<file path="src/rtl/calendar_date_if.sv">
// ---------------------------------------------------------------------------
// calendar_date_if
// Bundles the control, load/adjust and display signals of the calendar
// counter so that set-mode logic and the display path can share one port.
//   master : drives day_tick, load + ld_* fields, adj + adj_field, enable;
//            observes the current date fields, databus and the event pulses
//   slave  : the calendar counter itself (the opposite directions)
// ---------------------------------------------------------------------------
interface calendar_date_if #(
    parameter int YEAR_W = 12
) ();
    logic                  day_tick;
    logic                  load;
    logic [4:0]            ld_date;
    logic [3:0]            ld_month;
    logic [YEAR_W-1:0]     ld_year;
    logic [2:0]            ld_wday;
    logic                  adj;
    logic [1:0]            adj_field;
    logic                  enable;

    logic [4:0]            date;
    logic [3:0]            month;
    logic [YEAR_W-1:0]     year;
    logic [2:0]            wday;
    logic [12+YEAR_W-1:0]  databus;
    logic                  month_carry;
    logic                  year_carry;
    logic                  year_wrap;
    logic                  load_err;

    modport master (
        output day_tick, load, ld_date, ld_month, ld_year, ld_wday,
               adj, adj_field, enable,
        input  date, month, year, wday, databus,
               month_carry, year_carry, year_wrap, load_err
    );

    modport slave (
        input  day_tick, load, ld_date, ld_month, ld_year, ld_wday,
               adj, adj_field, enable,
        output date, month, year, wday, databus,
               month_carry, year_carry, year_wrap, load_err
    );
endinterface

</file>
<file path="src/rtl/calendar_date.sv">
// ---------------------------------------------------------------------------
// calendar_date
// Calendar counter for the digital clock: date-of-month, month, year and
// weekday, advanced by the day carry of the hour counter, with validated
// parallel load and per-field adjust for the set-mode buttons.
// Ports:
//   clk      : system clock, rising edge
//   clear_n  : asynchronous active-low clear to the reset epoch
//   bus      : calendar_date_if.slave (strobes, load/adjust fields, enable,
//              date fields, enable-gated databus, one-cycle event pulses)
// Edge priority is load > adj > day_tick.
// ---------------------------------------------------------------------------
module calendar_date #(
    parameter int YEAR_W     = 12,
    parameter int RESET_YEAR = 2000,
    parameter int RESET_WDAY = 1,
    parameter int LEAP_MODE  = 2
) (
    input  logic                   clk,
    input  logic                   clear_n,
    calendar_date_if.slave         bus
);

    localparam logic [YEAR_W-1:0] YEAR_MAX = {YEAR_W{1'b1}};
    localparam logic [YEAR_W-1:0] YEAR_ONE = {{(YEAR_W-1){1'b0}}, 1'b1};

    // Leap-year rule selected by LEAP_MODE (0 none, 1 every 4th, 2 Gregorian)
    function automatic logic f_is_leap(input logic [YEAR_W-1:0] y);
        logic [31:0] yy;
        logic        leap;
        yy = 32'(y);
        if (LEAP_MODE == 32'sd0) begin
            leap = 1'b0;
        end else if (LEAP_MODE == 32'sd1) begin
            leap = (yy[1:0] == 2'b00);
        end else begin
            leap = (yy[1:0] == 2'b00) &&
                   (((yy % 32'd100) != 32'd0) || ((yy % 32'd400) == 32'd0));
        end
        return leap;
    endfunction

    // Days in a month; an illegal month yields 0 so no date can validate
    function automatic logic [4:0] f_mlen(input logic [3:0] m,
                                          input logic [YEAR_W-1:0] y);
        logic [4:0] len;
        case (m)
            4'd1, 4'd3, 4'd5, 4'd7, 4'd8, 4'd10, 4'd12: len = 5'd31;
            4'd4, 4'd6, 4'd9, 4'd11:                    len = 5'd30;
            4'd2:    len = f_is_leap(y) ? 5'd29 : 5'd28;
            default: len = 5'd0;
        endcase
        return len;
    endfunction

    logic [4:0]        r_date;
    logic [3:0]        r_month;
    logic [YEAR_W-1:0] r_year;
    logic [2:0]        r_wday;
    logic              r_month_carry;
    logic              r_year_carry;
    logic              r_year_wrap;
    logic              r_load_err;

    logic [4:0]        w_date;
    logic [3:0]        w_month;
    logic [YEAR_W-1:0] w_year;
    logic [2:0]        w_wday;
    logic              w_month_carry;
    logic              w_year_carry;
    logic              w_year_wrap;
    logic              w_load_err;

    logic [4:0]        w_cur_mlen;
    logic [3:0]        w_next_month;
    logic [YEAR_W-1:0] w_next_year;
    logic [2:0]        w_next_wday;
    logic [4:0]        w_mlen_nm;
    logic [4:0]        w_mlen_ny;
    logic              w_ld_ok;

    assign w_cur_mlen   = f_mlen(r_month, r_year);
    assign w_next_month = (r_month == 4'd12) ? 4'd1 : (r_month + 4'd1);
    assign w_next_year  = r_year + YEAR_ONE;
    assign w_next_wday  = (r_wday == 3'd7) ? 3'd1 : (r_wday + 3'd1);
    // Month lengths after a month or year adjust, used to clamp the date
    assign w_mlen_nm    = f_mlen(w_next_month, r_year);
    assign w_mlen_ny    = f_mlen(r_month, w_next_year);
    // f_mlen returns 0 for months 0/13-15, so the date test also rejects them
    assign w_ld_ok      = (bus.ld_date  != 5'd0) &&
                          (bus.ld_date  <= f_mlen(bus.ld_month, bus.ld_year)) &&
                          (bus.ld_wday  != 3'd0);

    // Next-state selection: load, then adjust, then day advance
    always_comb begin
        w_date        = r_date;
        w_month       = r_month;
        w_year        = r_year;
        w_wday        = r_wday;
        w_month_carry = 1'b0;
        w_year_carry  = 1'b0;
        w_year_wrap   = 1'b0;
        w_load_err    = 1'b0;
        if (bus.load) begin
            if (w_ld_ok) begin
                w_date  = bus.ld_date;
                w_month = bus.ld_month;
                w_year  = bus.ld_year;
                w_wday  = bus.ld_wday;
            end else begin
                w_load_err = 1'b1;
            end
        end else if (bus.adj) begin
            case (bus.adj_field)
                2'b01: w_date = (r_date >= w_cur_mlen) ? 5'd1 : (r_date + 5'd1);
                2'b10: begin
                    w_month = w_next_month;
                    w_date  = (r_date > w_mlen_nm) ? w_mlen_nm : r_date;
                end
                2'b11: begin
                    w_year = w_next_year;
                    w_date = (r_date > w_mlen_ny) ? w_mlen_ny : r_date;
                end
                default: w_date = r_date;
            endcase
        end else if (bus.day_tick) begin
            w_wday = w_next_wday;
            if (r_date < w_cur_mlen) begin
                w_date = r_date + 5'd1;
            end else begin
                w_date        = 5'd1;
                w_month_carry = 1'b1;
                if (r_month < 4'd12) begin
                    w_month = r_month + 4'd1;
                end else begin
                    w_month      = 4'd1;
                    w_year_carry = 1'b1;
                    w_year       = w_next_year;
                    w_year_wrap  = (r_year == YEAR_MAX);
                end
            end
        end else begin
            w_date = r_date;
        end
    end

    // State and event-pulse registers with asynchronous clear
    always_ff @(posedge clk or negedge clear_n) begin
        if (!clear_n) begin
            r_date        <= 5'd1;
            r_month       <= 4'd1;
            r_year        <= YEAR_W'(RESET_YEAR);
            r_wday        <= 3'(RESET_WDAY);
            r_month_carry <= 1'b0;
            r_year_carry  <= 1'b0;
            r_year_wrap   <= 1'b0;
            r_load_err    <= 1'b0;
        end else begin
            r_date        <= w_date;
            r_month       <= w_month;
            r_year        <= w_year;
            r_wday        <= w_wday;
            r_month_carry <= w_month_carry;
            r_year_carry  <= w_year_carry;
            r_year_wrap   <= w_year_wrap;
            r_load_err    <= w_load_err;
        end
    end

    assign bus.date        = r_date;
    assign bus.month       = r_month;
    assign bus.year        = r_year;
    assign bus.wday        = r_wday;
    assign bus.month_carry = r_month_carry;
    assign bus.year_carry  = r_year_carry;
    assign bus.year_wrap   = r_year_wrap;
    assign bus.load_err    = r_load_err;
    assign bus.databus     = {r_wday, r_month, r_date, r_year} & {(12+YEAR_W){bus.enable}};

endmodule

</file>
<file path="src/flat_wrapper.sv">
// flat-port wrapper written by rule: the top's interface ports become plain ports
module calendar_date_flat 
#(
    parameter int YEAR_W     = 12,
    parameter int RESET_YEAR = 2000,
    parameter int RESET_WDAY = 1,
    parameter int LEAP_MODE  = 2
)
  (clk, clear_n, bus_day_tick, bus_load, bus_ld_date, bus_ld_month, bus_ld_year, bus_ld_wday, bus_adj, bus_adj_field, bus_enable, bus_date, bus_month, bus_year, bus_wday, bus_databus, bus_month_carry, bus_year_carry, bus_year_wrap, bus_load_err);
  calendar_date_if #(.YEAR_W(YEAR_W)) bus_i ();
  input  logic clk;
  input  logic clear_n;
  input wire logic [$bits(bus_i.day_tick)-1:0] bus_day_tick;
  input wire logic [$bits(bus_i.load)-1:0] bus_load;
  input wire logic [$bits(bus_i.ld_date)-1:0] bus_ld_date;
  input wire logic [$bits(bus_i.ld_month)-1:0] bus_ld_month;
  input wire logic [$bits(bus_i.ld_year)-1:0] bus_ld_year;
  input wire logic [$bits(bus_i.ld_wday)-1:0] bus_ld_wday;
  input wire logic [$bits(bus_i.adj)-1:0] bus_adj;
  input wire logic [$bits(bus_i.adj_field)-1:0] bus_adj_field;
  input wire logic [$bits(bus_i.enable)-1:0] bus_enable;
  output wire logic [$bits(bus_i.date)-1:0] bus_date;
  output wire logic [$bits(bus_i.month)-1:0] bus_month;
  output wire logic [$bits(bus_i.year)-1:0] bus_year;
  output wire logic [$bits(bus_i.wday)-1:0] bus_wday;
  output wire logic [$bits(bus_i.databus)-1:0] bus_databus;
  output wire logic [$bits(bus_i.month_carry)-1:0] bus_month_carry;
  output wire logic [$bits(bus_i.year_carry)-1:0] bus_year_carry;
  output wire logic [$bits(bus_i.year_wrap)-1:0] bus_year_wrap;
  output wire logic [$bits(bus_i.load_err)-1:0] bus_load_err;
  assign bus_i.day_tick = bus_day_tick;
  assign bus_i.load = bus_load;
  assign bus_i.ld_date = bus_ld_date;
  assign bus_i.ld_month = bus_ld_month;
  assign bus_i.ld_year = bus_ld_year;
  assign bus_i.ld_wday = bus_ld_wday;
  assign bus_i.adj = bus_adj;
  assign bus_i.adj_field = bus_adj_field;
  assign bus_i.enable = bus_enable;
  assign bus_date = bus_i.date;
  assign bus_month = bus_i.month;
  assign bus_year = bus_i.year;
  assign bus_wday = bus_i.wday;
  assign bus_databus = bus_i.databus;
  assign bus_month_carry = bus_i.month_carry;
  assign bus_year_carry = bus_i.year_carry;
  assign bus_year_wrap = bus_i.year_wrap;
  assign bus_load_err = bus_i.load_err;
  calendar_date #(.YEAR_W(YEAR_W), .RESET_YEAR(RESET_YEAR), .RESET_WDAY(RESET_WDAY), .LEAP_MODE(LEAP_MODE)) u_core (.clk(clk), .clear_n(clear_n), .bus(bus_i));
endmodule
</file>
<file path="config.mk">
export PLATFORM = ihp-sg13g2
export DESIGN_NAME = calendar_date_flat
export DESIGN_NICKNAME = d
export VERILOG_FILES = /design/src/rtl/calendar_date_if.sv /design/src/rtl/calendar_date.sv /design/src/flat_wrapper.sv
export SDC_FILE = /design/constraint.sdc
export NUM_CORES = 1
export LEC_CHECK = 0
export ABC_AREA = 1
export ABC_CLOCK_PERIOD_IN_PS = 3900
export BUFFER_PORTS_ARGS = -buffer_cell sg13g2_buf_4
export CELL_PAD_IN_SITES_DETAIL_PLACEMENT = 1
export CELL_PAD_IN_SITES_GLOBAL_PLACEMENT = 2
export CORE_ASPECT_RATIO = 1.1
export CORE_MARGIN = 35
export CORE_UTILIZATION = 32
export DETAILED_ROUTE_END_ITERATION = 6
export PLACE_DENSITY_LB_ADDON = 0.3
export SLEW_MARGIN = 20
export SYNTH_ARGS = -nofsm -noshare
export SYNTH_HDL_FRONTEND = slang
export SYNTH_SLANG_ARGS = --single-unit
</file>
<file path="constraint.sdc">
create_clock -name clk -period 3.9 [get_ports clk]
set_input_delay 0.39 -clock clk [delete_from_list [all_inputs] [get_ports clk]]
set_output_delay 0.39 -clock clk [all_outputs]
set_load 0.005 [all_outputs]
</file>
<file path="ihp-sg13g2_excerpts/config.mk">
# Excerpt of ihp-sg13g2/config.mk
# A value set with ?= is a default, which the design's own settings replace.
export DONT_USE_CELLS += \
sg13g2_lgcp_1 \
sg13g2_sighold \
sg13g2_slgcp_1 \
sg13g2_dfrbp_2
export CORE_MARGIN ?= 17.5
export PLACE_DENSITY ?= 0.65
export MIN_ROUTING_LAYER    ?= Metal2
export MAX_ROUTING_LAYER    ?= Metal5
</file>
<file path="ihp-sg13g2_excerpts/tech.lef">
# Excerpt of ihp-sg13g2/lef/sg13g2_tech.lef
LAYER Metal2
  TYPE ROUTING ;
  DIRECTION VERTICAL ;
  PITCH 0.48 ;
  WIDTH 0.20 ;
END Metal2
LAYER Metal3
  TYPE ROUTING ;
  DIRECTION HORIZONTAL ;
  PITCH 0.42 ;
  WIDTH 0.20 ;
END Metal3
LAYER Metal4
  TYPE ROUTING ;
  DIRECTION VERTICAL ;
  PITCH 0.48 ;
  WIDTH 0.20 ;
END Metal4
LAYER Metal5
  TYPE ROUTING ;
  DIRECTION HORIZONTAL ;
  PITCH 0.42 ;
  WIDTH 0.20 ;
END Metal5
# Excerpt of ihp-sg13g2/lef/sg13g2_stdcell.lef
SITE CoreSite
  CLASS CORE ;
  SIZE 0.48 BY 3.78 ;
END CoreSite
</file>
<file path="ihp-sg13g2_excerpts/setRC.tcl">
# Excerpt of ihp-sg13g2/setRC.tcl
# kohm/um and pF/um, for estimates until the routed wires are extracted.
set_layer_rc -layer Metal2 -resistance 2.53519E-03 -capacitance 1.69121E-04
set_layer_rc -layer Metal3 -resistance 1.54329E-03 -capacitance 1.82832E-04
set_layer_rc -layer Metal4 -resistance 6.31424E-04 -capacitance 1.66454E-04
set_layer_rc -layer Metal5 -resistance 6.84051E-04 -capacitance 8.57431E-05
set_wire_rc -signal -resistance 2.07259E-03 -capacitance 1.73072E-04
set_wire_rc -clock -resistance 2.48603E-03 -capacitance 1.44812E-04
</file>
<file path="ihp-sg13g2_excerpts/cells.lib">
/* An excerpt, not the whole library; the values are those that the flow read. It holds, for a
   selection of cell families, the type with the most instances after synthesis of the first run.
   Some cells of the worst setup path after synthesis of the first run are included. Some of that
   path's arcs have their delay table, with only the index points near the path's slews and loads.
   Where several tables fit an arc's edges, the slowest sets its delay; tables that set no delay on
   this path are left out. The other tables are samples, cut to their first index points. Other
   cells, attributes and tables are omitted. */
/* ihp-sg13g2/lib/sg13g2_stdcell_typ_1p20V_25C.lib */
library (sg13g2_stdcell_typ_1p20V_25C) {
  delay_model : table_lookup;
  capacitive_load_unit (1,pf);
  leakage_power_unit : "1pW";
  time_unit : "1ns";
  voltage_unit : "1V";
  nom_temperature : 25;
  nom_voltage : 1.2;
  operating_conditions (sg13g2_stdcell_typ_1p20V_25C) {
    process : 1;
    temperature : 25;
    voltage : 1.2;
  }
  power_lut_template (POWER_7x7ds1) {
    variable_1 : input_transition_time;
    variable_2 : total_output_net_capacitance;
  }
  lu_table_template (TIMING_DELAY_7x7ds1) {
    variable_1 : input_net_transition;
    variable_2 : total_output_net_capacitance;
  }
  cell (sg13g2_a21oi_1) {
    area : 9.072;
    cell_leakage_power : 114.477;
    pin (Y) {
      direction : "output";
      function : "!((A1*A2)+B1)";
      timing () {
        related_pin : "B1";
        timing_sense : negative_unate;
        timing_type : combinational;
        when : "(A1 * !A2)";
        cell_rise (TIMING_DELAY_7x7ds1) {
          index_1 ("0.0186, 0.0966");
          index_2 ("0.001, 0.0234");
          values ( \
            "0.0442518, 0.177882", \
            "0.0714742, 0.213119" \
          );
        }
      }
    }
    pin (A1) {
      direction : "input";
      capacitance : 0.00301392;
      rise_capacitance : 0.00298592;
      fall_capacitance : 0.00304192;
    }
    pin (A2) {
      direction : "input";
      capacitance : 0.00304949;
      rise_capacitance : 0.00309582;
      fall_capacitance : 0.00300316;
    }
    pin (B1) {
      direction : "input";
      capacitance : 0.00287829;
      rise_capacitance : 0.0029488;
      fall_capacitance : 0.00280779;
    }
  }
  cell (sg13g2_inv_1) {
    area : 5.4432;
    cell_leakage_power : 63.0032;
    pin (Y) {
      direction : "output";
      function : "!(A)";
      internal_power () {
        related_pin : "A";
        rise_power (POWER_7x7ds1) {
          index_1 ("0.0186, 0.0966, 0.174");
          index_2 ("0.001, 0.0234");
          values ( \
            "0.00151837, 0.00195253", \
            "0.00151792, 0.00171085", \
            "0.0017014, 0.00165515" \
          );
        }
      }
    }
    pin (A) {
      direction : "input";
      capacitance : 0.00286745;
      rise_capacitance : 0.0029192;
      fall_capacitance : 0.00281571;
    }
  }
  cell (sg13g2_nand2_1) {
    area : 7.2576;
    cell_leakage_power : 81.2456;
    pin (Y) {
      direction : "output";
      function : "!(A*B)";
      internal_power () {
        related_pin : "B";
        rise_power (POWER_7x7ds1) {
          index_1 ("0.0186, 0.0966, 0.174");
          index_2 ("0.001, 0.0234");
          values ( \
            "0.00191815, 0.00206323", \
            "0.00176814, 0.00192937", \
            "0.00188254, 0.00186873" \
          );
        }
      }
    }
    pin (A) {
      direction : "input";
      capacitance : 0.00288593;
      rise_capacitance : 0.00292764;
      fall_capacitance : 0.00284422;
    }
    pin (B) {
      direction : "input";
      capacitance : 0.00297812;
      rise_capacitance : 0.00309603;
      fall_capacitance : 0.0028602;
    }
  }
  cell (sg13g2_nand3b_1) {
    area : 12.7008;
    pin (Y) {
      direction : "output";
      function : "!(!A_N*B*C)";
      timing () {
        related_pin : "A_N";
        timing_sense : positive_unate;
        timing_type : combinational;
        cell_fall (TIMING_DELAY_7x7ds1) {
          index_1 ("0.0186, 0.0966, 0.174");
          index_2 ("0.001, 0.0234, 0.039");
          values ( \
            "0.0761481, 0.214057, 0.307378", \
            "0.107709, 0.245637, 0.339225", \
            "0.127132, 0.265134, 0.35891" \
          );
        }
      }
    }
    pin (A_N) {
      direction : "input";
      capacitance : 0.00222256;
      rise_capacitance : 0.00225252;
      fall_capacitance : 0.00219259;
    }
    pin (B) {
      direction : "input";
      capacitance : 0.00297309;
      rise_capacitance : 0.00307879;
      fall_capacitance : 0.00286738;
    }
    pin (C) {
      direction : "input";
      capacitance : 0.00298984;
      rise_capacitance : 0.00311115;
      fall_capacitance : 0.00286853;
    }
  }
  cell (sg13g2_nor2_1) {
    area : 7.2576;
    cell_leakage_power : 82.9235;
    pin (Y) {
      direction : "output";
      function : "!(A+B)";
      timing () {
        related_pin : "A";
        timing_sense : negative_unate;
        timing_type : combinational;
        cell_rise (TIMING_DELAY_7x7ds1) {
          index_1 ("0.0186, 0.0966");
          index_2 ("0.001, 0.0234");
          values ( \
            "0.0419479, 0.172917", \
            "0.0656106, 0.20404" \
          );
        }
      }
    }
    pin (A) {
      direction : "input";
      capacitance : 0.00304068;
      rise_capacitance : 0.00301218;
      fall_capacitance : 0.00306918;
    }
    pin (B) {
      direction : "input";
      capacitance : 0.00291906;
      rise_capacitance : 0.00299277;
      fall_capacitance : 0.00284534;
    }
  }
  cell (sg13g2_o21ai_1) {
    area : 9.072;
    cell_leakage_power : 126.64;
    pin (Y) {
      direction : "output";
      function : "!((A1+A2)*B1)";
    }
    pin (A1) {
      direction : "input";
      capacitance : 0.00337155;
      rise_capacitance : 0.00346418;
      fall_capacitance : 0.00327892;
    }
    pin (A2) {
      direction : "input";
      capacitance : 0.0033406;
      rise_capacitance : 0.00352754;
      fall_capacitance : 0.00315366;
    }
    pin (B1) {
      direction : "input";
      capacitance : 0.00320963;
      rise_capacitance : 0.00329962;
      fall_capacitance : 0.00311964;
    }
  }
  cell (sg13g2_xnor2_1) {
    area : 14.5152;
    pin (Y) {
      direction : "output";
      function : "!(A^B)";
      timing () {
        related_pin : "B";
        timing_sense : positive_unate;
        timing_type : combinational;
        when : "A";
        cell_rise (TIMING_DELAY_7x7ds1) {
          index_1 ("0.0186, 0.0966");
          index_2 ("0.001, 0.0234");
          values ( \
            "0.0680719, 0.134896", \
            "0.100331, 0.168662" \
          );
        }
      }
    }
    pin (A) {
      direction : "input";
      capacitance : 0.00562179;
      rise_capacitance : 0.00565498;
      fall_capacitance : 0.0055886;
    }
    pin (B) {
      direction : "input";
      capacitance : 0.00508831;
      rise_capacitance : 0.00510961;
      fall_capacitance : 0.00506701;
    }
  }
}
</file>
Use of the excerpt's cells after synthesis of the first run --
Instances and area:
- nand2_1 | count 149, area of all instances 1081.4 um^2
- inv_1 | count 101, area of all instances 549.8 um^2
- nor2_1 | count 62, area of all instances 450.0 um^2
- o21ai_1 | count 53, area of all instances 480.8 um^2
- a21oi_1 | count 36, area of all instances 326.6 um^2
- xnor2_1 | count 14, area of all instances 203.2 um^2
- nand3b_1 | count 5, area of all instances 63.5 um^2
- types not in the excerpt (23) | count 220, area of all instances 3307.2 um^2
- all cells | count 640, area of all instances 6462.4 um^2

Slew, load and delay along the worst setup path after synthesis of the first run --
No wires, ideal clock.
Launch: kind in2reg, arrival at the input port 0.3900 ns
Arc by arc:
- nor2_1 | arc A -> Y, edge in and out fall -> rise, input slew 0.0000 ns, load capacitance 0.0029 pF, arc delay 0.0474 ns
- nand2_1 | arc A -> Y, edge in and out rise -> fall, input slew 0.0406 ns, load capacitance 0.0028 pF, arc delay 0.0448 ns
- nand2_1 | arc A -> Y, edge in and out fall -> rise, input slew 0.0331 ns, load capacitance 0.0085 pF, arc delay 0.0493 ns
- nor2_1 | arc B -> Y, edge in and out rise -> fall, input slew 0.0473 ns, load capacitance 0.0056 pF, arc delay 0.0424 ns
- a21oi_1 | arc B1 -> Y, edge in and out fall -> rise, input slew 0.0303 ns, load capacitance 0.0149 pF, arc delay 0.1322 ns
- nand3_1 | arc A -> Y, edge in and out rise -> fall, input slew 0.1497 ns, load capacitance 0.0058 pF, arc delay 0.1148 ns
- nand2b_1 | arc B -> Y, edge in and out fall -> rise, input slew 0.0924 ns, load capacitance 0.0062 pF, arc delay 0.0697 ns
- nand2_1 | arc A -> Y, edge in and out rise -> fall, input slew 0.0536 ns, load capacitance 0.0136 pF, arc delay 0.0979 ns
- nand3_1 | arc A -> Y, edge in and out fall -> rise, input slew 0.0916 ns, load capacitance 0.0029 pF, arc delay 0.0548 ns
- nand2_1 | arc A -> Y, edge in and out rise -> fall, input slew 0.0479 ns, load capacitance 0.0051 pF, arc delay 0.0571 ns
- xnor2_1 | arc B -> Y, edge in and out fall -> fall, input slew 0.0461 ns, load capacitance 0.0116 pF, arc delay 0.1268 ns
- nor2b_1 | arc A -> Y, edge in and out fall -> rise, input slew 0.0873 ns, load capacitance 0.0029 pF, arc delay 0.0679 ns
- (+9 left out)
- xnor2_1 | arc B -> Y, edge in and out rise -> rise, input slew 0.0909 ns, load capacitance 0.0059 pF, arc delay 0.1130 ns
- nor2_1 | arc B -> Y, edge in and out rise -> fall, input slew 0.0890 ns, load capacitance 0.0022 pF, arc delay 0.0451 ns
- nand3b_1 | arc A_N -> Y, edge in and out fall -> fall, input slew 0.0332 ns, load capacitance 0.0029 pF, arc delay 0.0938 ns
- nand3_1 | arc B -> Y, edge in and out fall -> rise, input slew 0.0523 ns, load capacitance 0.0029 pF, arc delay 0.0475 ns
- nand2_1 | arc A -> Y, edge in and out rise -> fall, input slew 0.0355 ns, load capacitance 0.0028 pF, arc delay 0.0432 ns
- nand2_1 | arc A -> Y, edge in and out fall -> rise, input slew 0.0359 ns, load capacitance 0.0059 pF, arc delay 0.0425 ns
- a21oi_1 | arc A1 -> Y, edge in and out rise -> fall, input slew 0.0407 ns, load capacitance 0.0069 pF, arc delay 0.0736 ns
- nor2_2 | arc B -> Y, edge in and out fall -> rise, input slew 0.0734 ns, load capacitance 0.0274 pF, arc delay 0.1349 ns
- nand3_1 | arc A -> Y, edge in and out rise -> fall, input slew 0.1333 ns, load capacitance 0.0026 pF, arc delay 0.0881 ns
- buf_2 | arc A -> X, edge in and out fall -> fall, input slew 0.0662 ns, load capacitance 0.0225 pF, arc delay 0.1124 ns
- buf_8 | arc A -> X, edge in and out fall -> fall, input slew 0.0480 ns, load capacitance 0.0324 pF, arc delay 0.0881 ns
- o21ai_1 | arc A1 -> Y, edge in and out fall -> rise, input slew 0.0286 ns, load capacitance 0.0014 pF, arc delay 0.0734 ns
End of the path: data arrival time 3.0585 ns, required time 3.7719 ns, slack 0.7134 ns

==> results of run 1 <==
## cell type report
class / instances / area, um2
inverters: 104 / 572
repair buffers: 136 / 1610
flip-flops and latches: 28 / 1380
fillers: 1590 / 11400
multi-input cells: 483 / 4330
clock buffers: 5 / 118
## placed cells by master (no fill, tap or decap), types with 2 or more instances in the layout
cell	n
inv_1	101
a21oi_2	4
a221oi_1	3
nand2_2	36
a22oi_1	13
buf_1	49
nand3b_1	5
inv_2	3
nor4_1	2
nand3_1	53
a21o_1	3
nor2b_2	3
nor3_1	12
buf_4	85
xnor2_1	14
nand2b_1	10
dfrbpq_2	2
nand4_1	4
and2_1	8
nor2b_1	5
xor2_1	6
a21oi_1	33
nor2_2	4
nor3_2	3
o21ai_1	53
nor2_1	62
dfrbpq_1	26
buf_8	5
buf_2	2
nand2_1	144
## kinds of logic after synthesis
group,Yosys count
buf+inv,129
flops,28
compound gates,109
xor+xnor,20
simple gates,354
## worst paths after layout
kind / endpoint / cells past startpoint / slack [ns]
setup / recovery: u_core.bus.year[4] / 36 / 0.28
hold / removal: u_core.bus.wday[0] / 2 / 0.33
setup reg to reg: u_core.bus.date[2] / 35 / 0.36
hold reg to reg: u_core.bus.wday[0] / 2 / 0.33
max in group asynchronous: u_core.bus.year_carry / 3 / 2.90
min in group asynchronous: u_core.bus.month_carry / 1 / 0.42
## sequential cells by signal, indices dropped and copies added, names as in the netlist
| signal | flops |
|---|---|
| u_core.bus.year_carry | 1 |
| u_core.bus.wday | 3 |
| u_core.bus.date | 5 |
| u_core.bus.year | 12 |
| u_core.bus.year_wrap | 1 |
| u_core.bus.load_err | 1 |
| u_core.bus.month | 4 |
| u_core.bus.month_carry | 1 |
## stage by stage
step / setup TNS (ns) / instances / utilization / hold WS [ns] / power (mW)
6_report: 0 / 756 / 0.412 / 0.331 / 2.82
3_3_place_gp: 0 / 725 / 0.392 / 0.322 / 2.51
3_5_place_dp: -1.69 / 725 / 0.392 / 0.328 / 2.58
5_1_grt: -0.425 / 756 / 0.412 / 0.356 / 3.12
4_1_cts: 0 / 731 / 0.399 / 0.338 / 2.76
2_1_floorplan: 0 / 640 / - / 0.303 / 1.97
## power by group through the flow
stage | Combinational [mW] | Sequential (mW) | Clock, mW
finish | 2.01 | 0.646 | 0.167
global route | 2.28 | 0.661 | 0.178
CTS | 1.94 | 0.646 | 0.170
detailed placement | 1.93 | 0.650 | 0
global placement | 1.87 | 0.648 | 0
floorplan | 1.38 | 0.592 | 0
## routing by layer
| layer | up-vias | share of wire | wire [um] | track usage |
|---|---|---|---|---|
| Metal5 | - | 0 | 0 | 0 |
| Metal4 | 0 | 0.013 | 272 | 0.0000961 |
| Metal3 | 56 | 0.40 | 8210 | 0.0864 |
| Metal2 | 2019 | 0.58 | 11800 | 0.150 |
| Metal1 | 2277 | - | - | - |
## worst max-delay path, delay by kind of cell
kind / cells / cell delay [ns]
AOI/OAI and AO/OA: 5 / 0.40
buffers and inverters: 3 / 0.31
xor gates and xnor gates: 3 / 0.47
and+or+nand+nor: 25 / 2.04
## repair_timing
| action | 4_1_cts | 5_1_grt |
|---|---|---|
| endpoints found under the setup margin | 8 | 26 |
| setup buffers | 1 | 25 |
| pin swaps | 2 | 13 |
| gates resized for setup | 1 | 16 |
==> qor.yml, run 1 <==
outcome:
  status: "finished clean"
synth:
  yosys.area_share.simple: 0.456
  synth-warning-count: 1
  synthMuxAreaShare: 0
  syn_nets: 672
  syn_inst: 640
  synth_comb_area_leader: "simple AND/OR/NAND/NOR gates"
  synth.top_cells.by_area: "dfrbpq_1, nand2_1, inv_1, nand3_1, o21ai_1"
  synth-main-ff-cell: "dfrbpq_1"
  synth_area_um2: 6460
  ys_ff_latch: 28
  syn_avg_cell_area_um2: 10.1
  yosysSeqAreaShare: 0.212
  ys_top_cells_by_count: "nand2_1, inv_1, nor2_1"
  yosysMostFrequentCell: "nand2_1"
  yosys.area.top_type: "dfrbpq_1"
  synth_compound_area_frac: 0.162
  synth-xor-area-share: 0.0449
  netlist.area_leader.share: 0.212
  ys_types: 30
global_route:
  antenna_found_initial: 0
  overflow: 0
  grt_pass1_vias: 4336
  grt_max_degree: 9
  grt_pass1_wl_um: 30200
  gr-usage-all-layers: 0.0576
timing:
  tightest_slew_ns: 0.339
  fin_crit_ns: 3.62
  setup_violations: 0
  hold_viol_final: 0
  drv_fanout: 0
  skew_ns: 0.00597
  fin_ws_ns: 0.278
  relSlewSlack: 0.865
  post-route-period-util: 0.929
  fmax_mhz: 276
  drv_slew: 0
critical_path:
  start_kind: "primary input"
  end_kind: "flop"
  cp_slowest_cell: "xor2_1"
  cp_max_fo: 8
  r2r-start: "u_core.bus.year[1]"
  startpoint: "bus_ld_year[8]"
  cp_common_cell: "nand2_1"
  worstPathRequired_ns: 3.91
  critical_path_class: "primary input to flop"
  slowest_delay_ns: 0.19
  crit_arrival_ns: 3.63
worst_hold_path:
  hp-start: "u_core.bus.wday[0]"
  hold_path_class: "flop to flop"
place:
  placed_area_um2: 7630
  finalWeightedCongestion: 0.523
  port_buffers: 83
  dp_hpwl_um: 17400
  pre_cts_slack_ns: -0.205
clock_network:
  clk_path_buf_depth: 2
  cts-hold-fix-buffers: 0
  h-tree-depth: 2
  cts_root_buf: "buf_8"
  clk_latency_ns: 0.15
  numCtsBuffers: 5
  cts_tree: "done"
  cts.sink_count: 28
  path_clk_slew_ns: 0.03
drt:
  num_vias: 4352
  via_per_inst: 5.76
  wire_per_inst_um: 26.9
  totalWireLength_um: 20300
  drt_iter0_drc: 250
  drc: 0
  drtAntennaViolNets: 0
  drt_pass1_iterations: 4
floorplan:
  io_pins: 84
  die_y_um: 219
  num_tap_cells: 0
  dieWidth_um: 206
  rows: 38
  die_area_um2: 45000
  initial_core_util: 0.332
  core_um2: 19400
power_and_ir_drop:
  pwr-share-comb: 0.712
  p_switching_mw: 1.37
  vdd_drop_max_mv: 11.4
  p_sw_frac: 0.487
  p_int_mw: 1.45
  pwr-share-seq: 0.229
  leakagePower_nw: 669
  p_per_area_nw_per_um2: 352
  pwr-share-clk: 0.059
final_layout:
  drive_gt1_frac: 0.196
  nets: 790
  area_growth_pct: 23.8
  antenna_cells: 0
  final_design_area_no_fill_um2: 8000
job:
  drv_cap: 0
(Power assumes the default switching activity.)
==> run 2: changes to the inputs <==
- SETUP_SLACK_MARGIN: default -> 0.5
- SLEW_MARGIN: 20 -> 30
==> qor.yml, run 2 (synthesis gave the netlist of run 1 again) <==
clock_network:
  clk_latency_ns: 0.15  # about the same
  cts.sink_count: 28  # unchanged
  path_clk_slew_ns: 0.03  # about the same
  h-tree-depth: 2  # unchanged
  cts_root_buf: "buf_8"
  cts-hold-fix-buffers: 0  # unchanged
  clk_path_buf_depth: 2  # unchanged
  numCtsBuffers: 5  # unchanged
  cts_tree: "done"
floorplan:
  io_pins: 84  # unchanged
  core_um2: 19400  # unchanged
  dieWidth_um: 206  # unchanged
  die_area_um2: 45000  # unchanged
  rows: 38  # unchanged
  die_y_um: 219  # unchanged
  initial_core_util: 0.332  # unchanged
  num_tap_cells: 0  # unchanged
global_route:
  gr-usage-all-layers: 0.0590  # +0.00145
  grt_pass1_wl_um: 31000  # +2.8%
  antenna_found_initial: 0  # unchanged
  grt_max_degree: 9  # unchanged
  overflow: 0  # unchanged
  grt_pass1_vias: 4448  # +2.6%
timing:
  relSlewSlack: 0.865  # about the same
  hold_ws_ns: 0.316  # -0.0154 ns
  tightest_slew_ns: 0.339  # +0.000805 ns
  skew_ns: 0.00629  # +0.000317 ns
  fin_ws_ns: 0.475  # +0.197 ns
  fmax_mhz: 292  # +5.8%
  setup_violations: 0  # unchanged
  post-route-period-util: 0.878  # -0.0506
  fin_crit_ns: 3.42  # -0.197 ns
  grt_setup_unrepaired: "yes"
  tns_ns: 0  # unchanged
  drv_fanout: 0  # unchanged
  hold_viol_final: 0  # unchanged
  drv_slew: 0  # unchanged
power_and_ir_drop:
  power_mw: 3.03  # +7.6%
  p_per_area_nw_per_um2: 356  # +1.1%
  leakagePower_nw: 636  # -4.9%
  vdd_drop_max_mv: 6.01  # -47%
final_layout:
  antenna_cells: 0  # unchanged
  area_growth_pct: 31.7
  layout_common_cells: "nand2_1, buf_1, inv_1, buf_4, nor2_1"
  drive_gt1_frac: 0.219  # +0.0228
  fillers: 1581  # -0.57%
  final_common_cell: "nand2_1"
  nets: 844  # +6.8%
  largest_reg_flops: 12  # unchanged
critical_path:
  cp_top_family: "simple AND/OR/NAND/NOR gates"
  crit_buf_inv: 6  # +3
  start_kind: "flop"
  cp_slowest_cell: "dfrbpq_2"
  cp_max_fo: 6  # -2
  crit_arrival_ns: 3.45  # -0.18 ns
  end_kind: "flop"
  slowest_delay_ns: 0.20  # about the same
  critical_path_class: "flop to flop"
  worstPathRequired_ns: 3.93  # +0.02 ns
  cp_common_cell: "nand2_2"
worst_hold_path:
  hold_path_class: "flop to flop"
drt:
  drtAntennaViolNets: 0  # unchanged
  wire_per_inst_um: 26.2  # -2.5%
  drt_pass1_iterations: 4  # unchanged
  num_vias: 4561  # +4.8%
  via_per_inst: 5.63  # -2.2%
  totalWireLength_um: 21200  # +4.5%
  drc: 0  # unchanged
  drt_iter0_drc: 204  # -18%
place:
  finalWeightedCongestion: 0.523  # unchanged
  port_buffers: 83  # unchanged
  pre_cts_slack_ns: -0.205  # unchanged
  dp_hpwl_um: 17400  # unchanged
job:
  drv_cap: 0  # unchanged
outcome:
  status: "finished clean"
run 2: metrics by stage:
step                      area [um2]   util  cells
after floorplan                 6460      -    640
after global routing            8510  0.438    810
after CTS                       8040  0.414    761
after global placement          7630  0.392    725
after detailed placement        7630  0.392    725
final                           8510  0.438    810
run 2: what timing repair did:
action                     CTS  global route
resized for setup           18            30
setup endpoints to repair   26            26
setup buffers               31            49
pin swaps                   16            35
run 2: report_power, final:
part	switching (mW)	internal, mW
combinational	1.30	0.926
sequential	0.101	0.544
clock	0.0710	0.0949
run 2: final cells by class:
cell class / count / area [um2] / area share
inverters: 104 / 577 / 0.0678
repair buffers: 190 / 2030 / 0.238
clock buffers: 5 / 118 / 0.0139
flip-flops and latches: 28 / 1380 / 0.162
multi-input cells: 483 / 4410 / 0.518
run 2: worst paths after layout:
path                                         start                endpoint  slack, ns  cells after the start
worst max-delay path            u_core.bus.year[1]      u_core.bus.date[1]       0.48                     36
worst min-delay path            u_core.bus.year[1]      u_core.bus.year[1]       0.32                      2
worst max register to register  u_core.bus.year[1]      u_core.bus.date[1]       0.48                     36
worst min register to register  u_core.bus.year[1]      u_core.bus.year[1]       0.32                      2
max in group asynchronous                  clear_n      u_core.bus.year[8]       2.90                      3
min in group asynchronous                  clear_n  u_core.bus.month_carry       0.42                      1
run 2: per-layer routing:
layer | wire, um | track usage | up-vias
Metal1 | - | - | 2389
Metal2 | 12200 | 0.155 | 2084
Metal3 | 8380 | 0.0876 | 88
Metal4 | 606 | 0.000288 | 0
Metal5 | 0 | 0 | -
run 2: worst reg2reg max path: cells and delay by family, from the launching register on:
family                 cells  stage delay (ns)
flip-flops                 1             0.20
buffers and inverters      6             0.45
AND/OR/NAND/NOR           28             2.42
AO/OA/AOI/OAI              1             0.06
XOR/XNOR                   1             0.17
==> run 3: changes to the inputs <==
- RECOVER_POWER: default -> 25
==> qor.yml, run 3 (synthesis gave the netlist of run 1 again) <==
critical_path:
  slowest_delay_ns: 0.26  # +0.06 ns
  cp_common_cell: "nand2_2"
  crit_arrival_ns: 3.48  # +0.03 ns
  start_kind: "flop"
  cp_slowest_cell: "dfrbpq_1"
  end_kind: "flop"
  worstPathRequired_ns: 3.93  # about the same
  worst-path-stages: 34  # -5.6%
  startpoint: "u_core.bus.year[3]"
  r2r_end: "u_core.bus.date[1]"
  critical_path_class: "flop to flop"
  crit_buf_inv: 7  # +1
  reg2reg_depth: 34  # -5.6%
  cp_max_fo: 6  # unchanged
  r2r_setup_slack_ns: 0.45  # -0.02 ns
  crit_end: "u_core.bus.date[1]"
  r2r-start: "u_core.bus.year[3]"
  cp_top_family: "simple AND/OR/NAND/NOR gates"
power_and_ir_drop:
  p_per_area_nw_per_um2: 356  # -0.10%
  leakagePower_nw: 635  # -0.17%
  vdd_drop_max_mv: 6.01  # about the same
  power_mw: 3.03  # -0.21%
final_layout:
  largest_reg_flops: 12  # unchanged
  final_core_util: 0.437  # -0.000467
  fillers: 1582  # +0.063%
  area_growth_pct: 31.6
  antenna_cells: 0  # unchanged
  layout_common_cells: "nand2_1, buf_1, inv_1, buf_4, nor2_1"
  drive_gt1_frac: 0.207  # -0.0111
  final_common_cell: "nand2_1"
  nets: 844  # unchanged
  fin_cells: 810  # unchanged
clock_network:
  h-tree-depth: 2  # unchanged
  clk_latency_ns: 0.15  # about the same
  cts.sink_count: 28  # unchanged
  cts_tree: "done"
  path_clk_slew_ns: 0.03  # about the same
  numCtsBuffers: 5  # unchanged
  cts_root_buf: "buf_8"
  clk_path_buf_depth: 2  # unchanged
floorplan:
  initial_core_util: 0.332  # unchanged
  rows: 38  # unchanged
  io_pins: 84  # unchanged
  die_area_um2: 45000  # unchanged
  dieWidth_um: 206  # unchanged
  core_um2: 19400  # unchanged
  die_y_um: 219  # unchanged
  num_tap_cells: 0  # unchanged
drt:
  totalWireLength_um: 21300  # +0.12%
  via_per_inst: 5.64  # +0.22%
  drtAntennaViolNets: 0  # unchanged
  drt_pass1_iterations: 4  # unchanged
  num_vias: 4571  # +0.22%
  drc: 0  # unchanged
  wire_per_inst_um: 26.2  # +0.12%
  drt_iter0_drc: 191  # -6.4%
timing:
  relSlewSlack: 0.862  # -0.00220
  tns_ns: 0  # unchanged
  fin_crit_ns: 3.45  # +0.0245 ns
  grt_setup_unrepaired: "yes"
  hold_viol_final: 0  # unchanged
  hold_ws_ns: 0.317  # +0.000975 ns
  setup_violations: 0  # unchanged
  post-route-period-util: 0.884  # +0.00628
  drv_slew: 0  # unchanged
  skew_ns: 0.00679  # +0.000497 ns
  tightest_slew_ns: 0.345  # +0.00551 ns
  drv_fanout: 0  # unchanged
  fmax_mhz: 290  # -0.71%
place:
  post-place-cells: 725  # unchanged
  port_buffers: 83  # unchanged
  dp_hpwl_um: 17400  # unchanged
  finalWeightedCongestion: 0.523  # unchanged
global_route:
  grt_pass1_vias: 4448  # unchanged
  antenna_found_initial: 0  # unchanged
  grt_pass1_wl_um: 31000  # unchanged
  overflow: 0  # unchanged
  gr-usage-all-layers: 0.0590  # unchanged
  grt_max_degree: 9  # unchanged
job:
  drv_cap: 0  # unchanged
outcome:
  status: "finished clean"
worst_hold_path:
  hold_path_class: "flop to flop"
[run 3: cell count changes in the layout (fill, tap and decap cells not counted), sizes merged]
| cell | change |
|---|---|
| buf | -7 |
| dlygate4sd2 | +7 |
[run 3: where the power goes]
part / total [mW] / internal, mW / switching (mW)
Sequential: 0.642 / 0.543 / 0.0992
Combinational: 2.22 / 0.923 / 1.29
Clock: 0.167 / 0.0949 / 0.0717
Total: 3.03 / 1.56 / 1.46
[run 3: tightest hold or removal path: cells and delay by family, from the launching register on]
| family | cells | cell delay, ns |
|---|---|---|
| flops | 1 | 0.20 |
| simple gates | 1 | 0.05 |
| compound gates | 1 | 0.04 |
[run 3: area by class of cell]
type	count	area, um2	share of cell area
Multi-Input combinational cell	483	4410	0.519
Timing Repair Buffer	190	2020	0.237
Sequential cell	28	1380	0.162
Inverter	104	577	0.0678
Clock buffer	5	118	0.0139
[run 3: how the worst min path moves through the flow]
stage	startpoint	end	slack, ns	cells after the start
6_report	u_core.bus.year[1]	u_core.bus.year[1]	0.32	2
5_1_grt	u_core.bus.year[1]	u_core.bus.year[1]	0.33	2
4_1_cts	u_core.bus.year[3]	u_core.bus.year[3]	0.33	2
3_5_place_dp	u_core.bus.wday[0]	u_core.bus.wday[0]	0.33	2
3_3_place_gp	u_core.bus.wday[0]	u_core.bus.wday[0]	0.32	2
2_1_floorplan	u_core.bus.wday[0]	u_core.bus.wday[0]	0.30	2
[run 3: stage by stage]
stage	worst slack, ns	area, um2
CTS	0.501	8040
floorplan	0.713	6460
finish	0.451	8500
detailed placement	-0.205	7630
global placement	0.235	7630
global route	0.0284	8500
[run 3: metal layers]
layer | track usage | wire (um)
Metal2 | 0.155 | 12400
Metal3 | 0.0876 | 8370
Metal4 | 0.000288 | 476
Metal5 | 0 | 0
[run 3: what timing repair did]
action	in CTS	in global routing
setup endpoints to repair	26	26
endpoints found under the hold margin	0	0
setup buffers	31	49
pin swaps	16	35
hold buffers	0	0
resized for setup	18	30
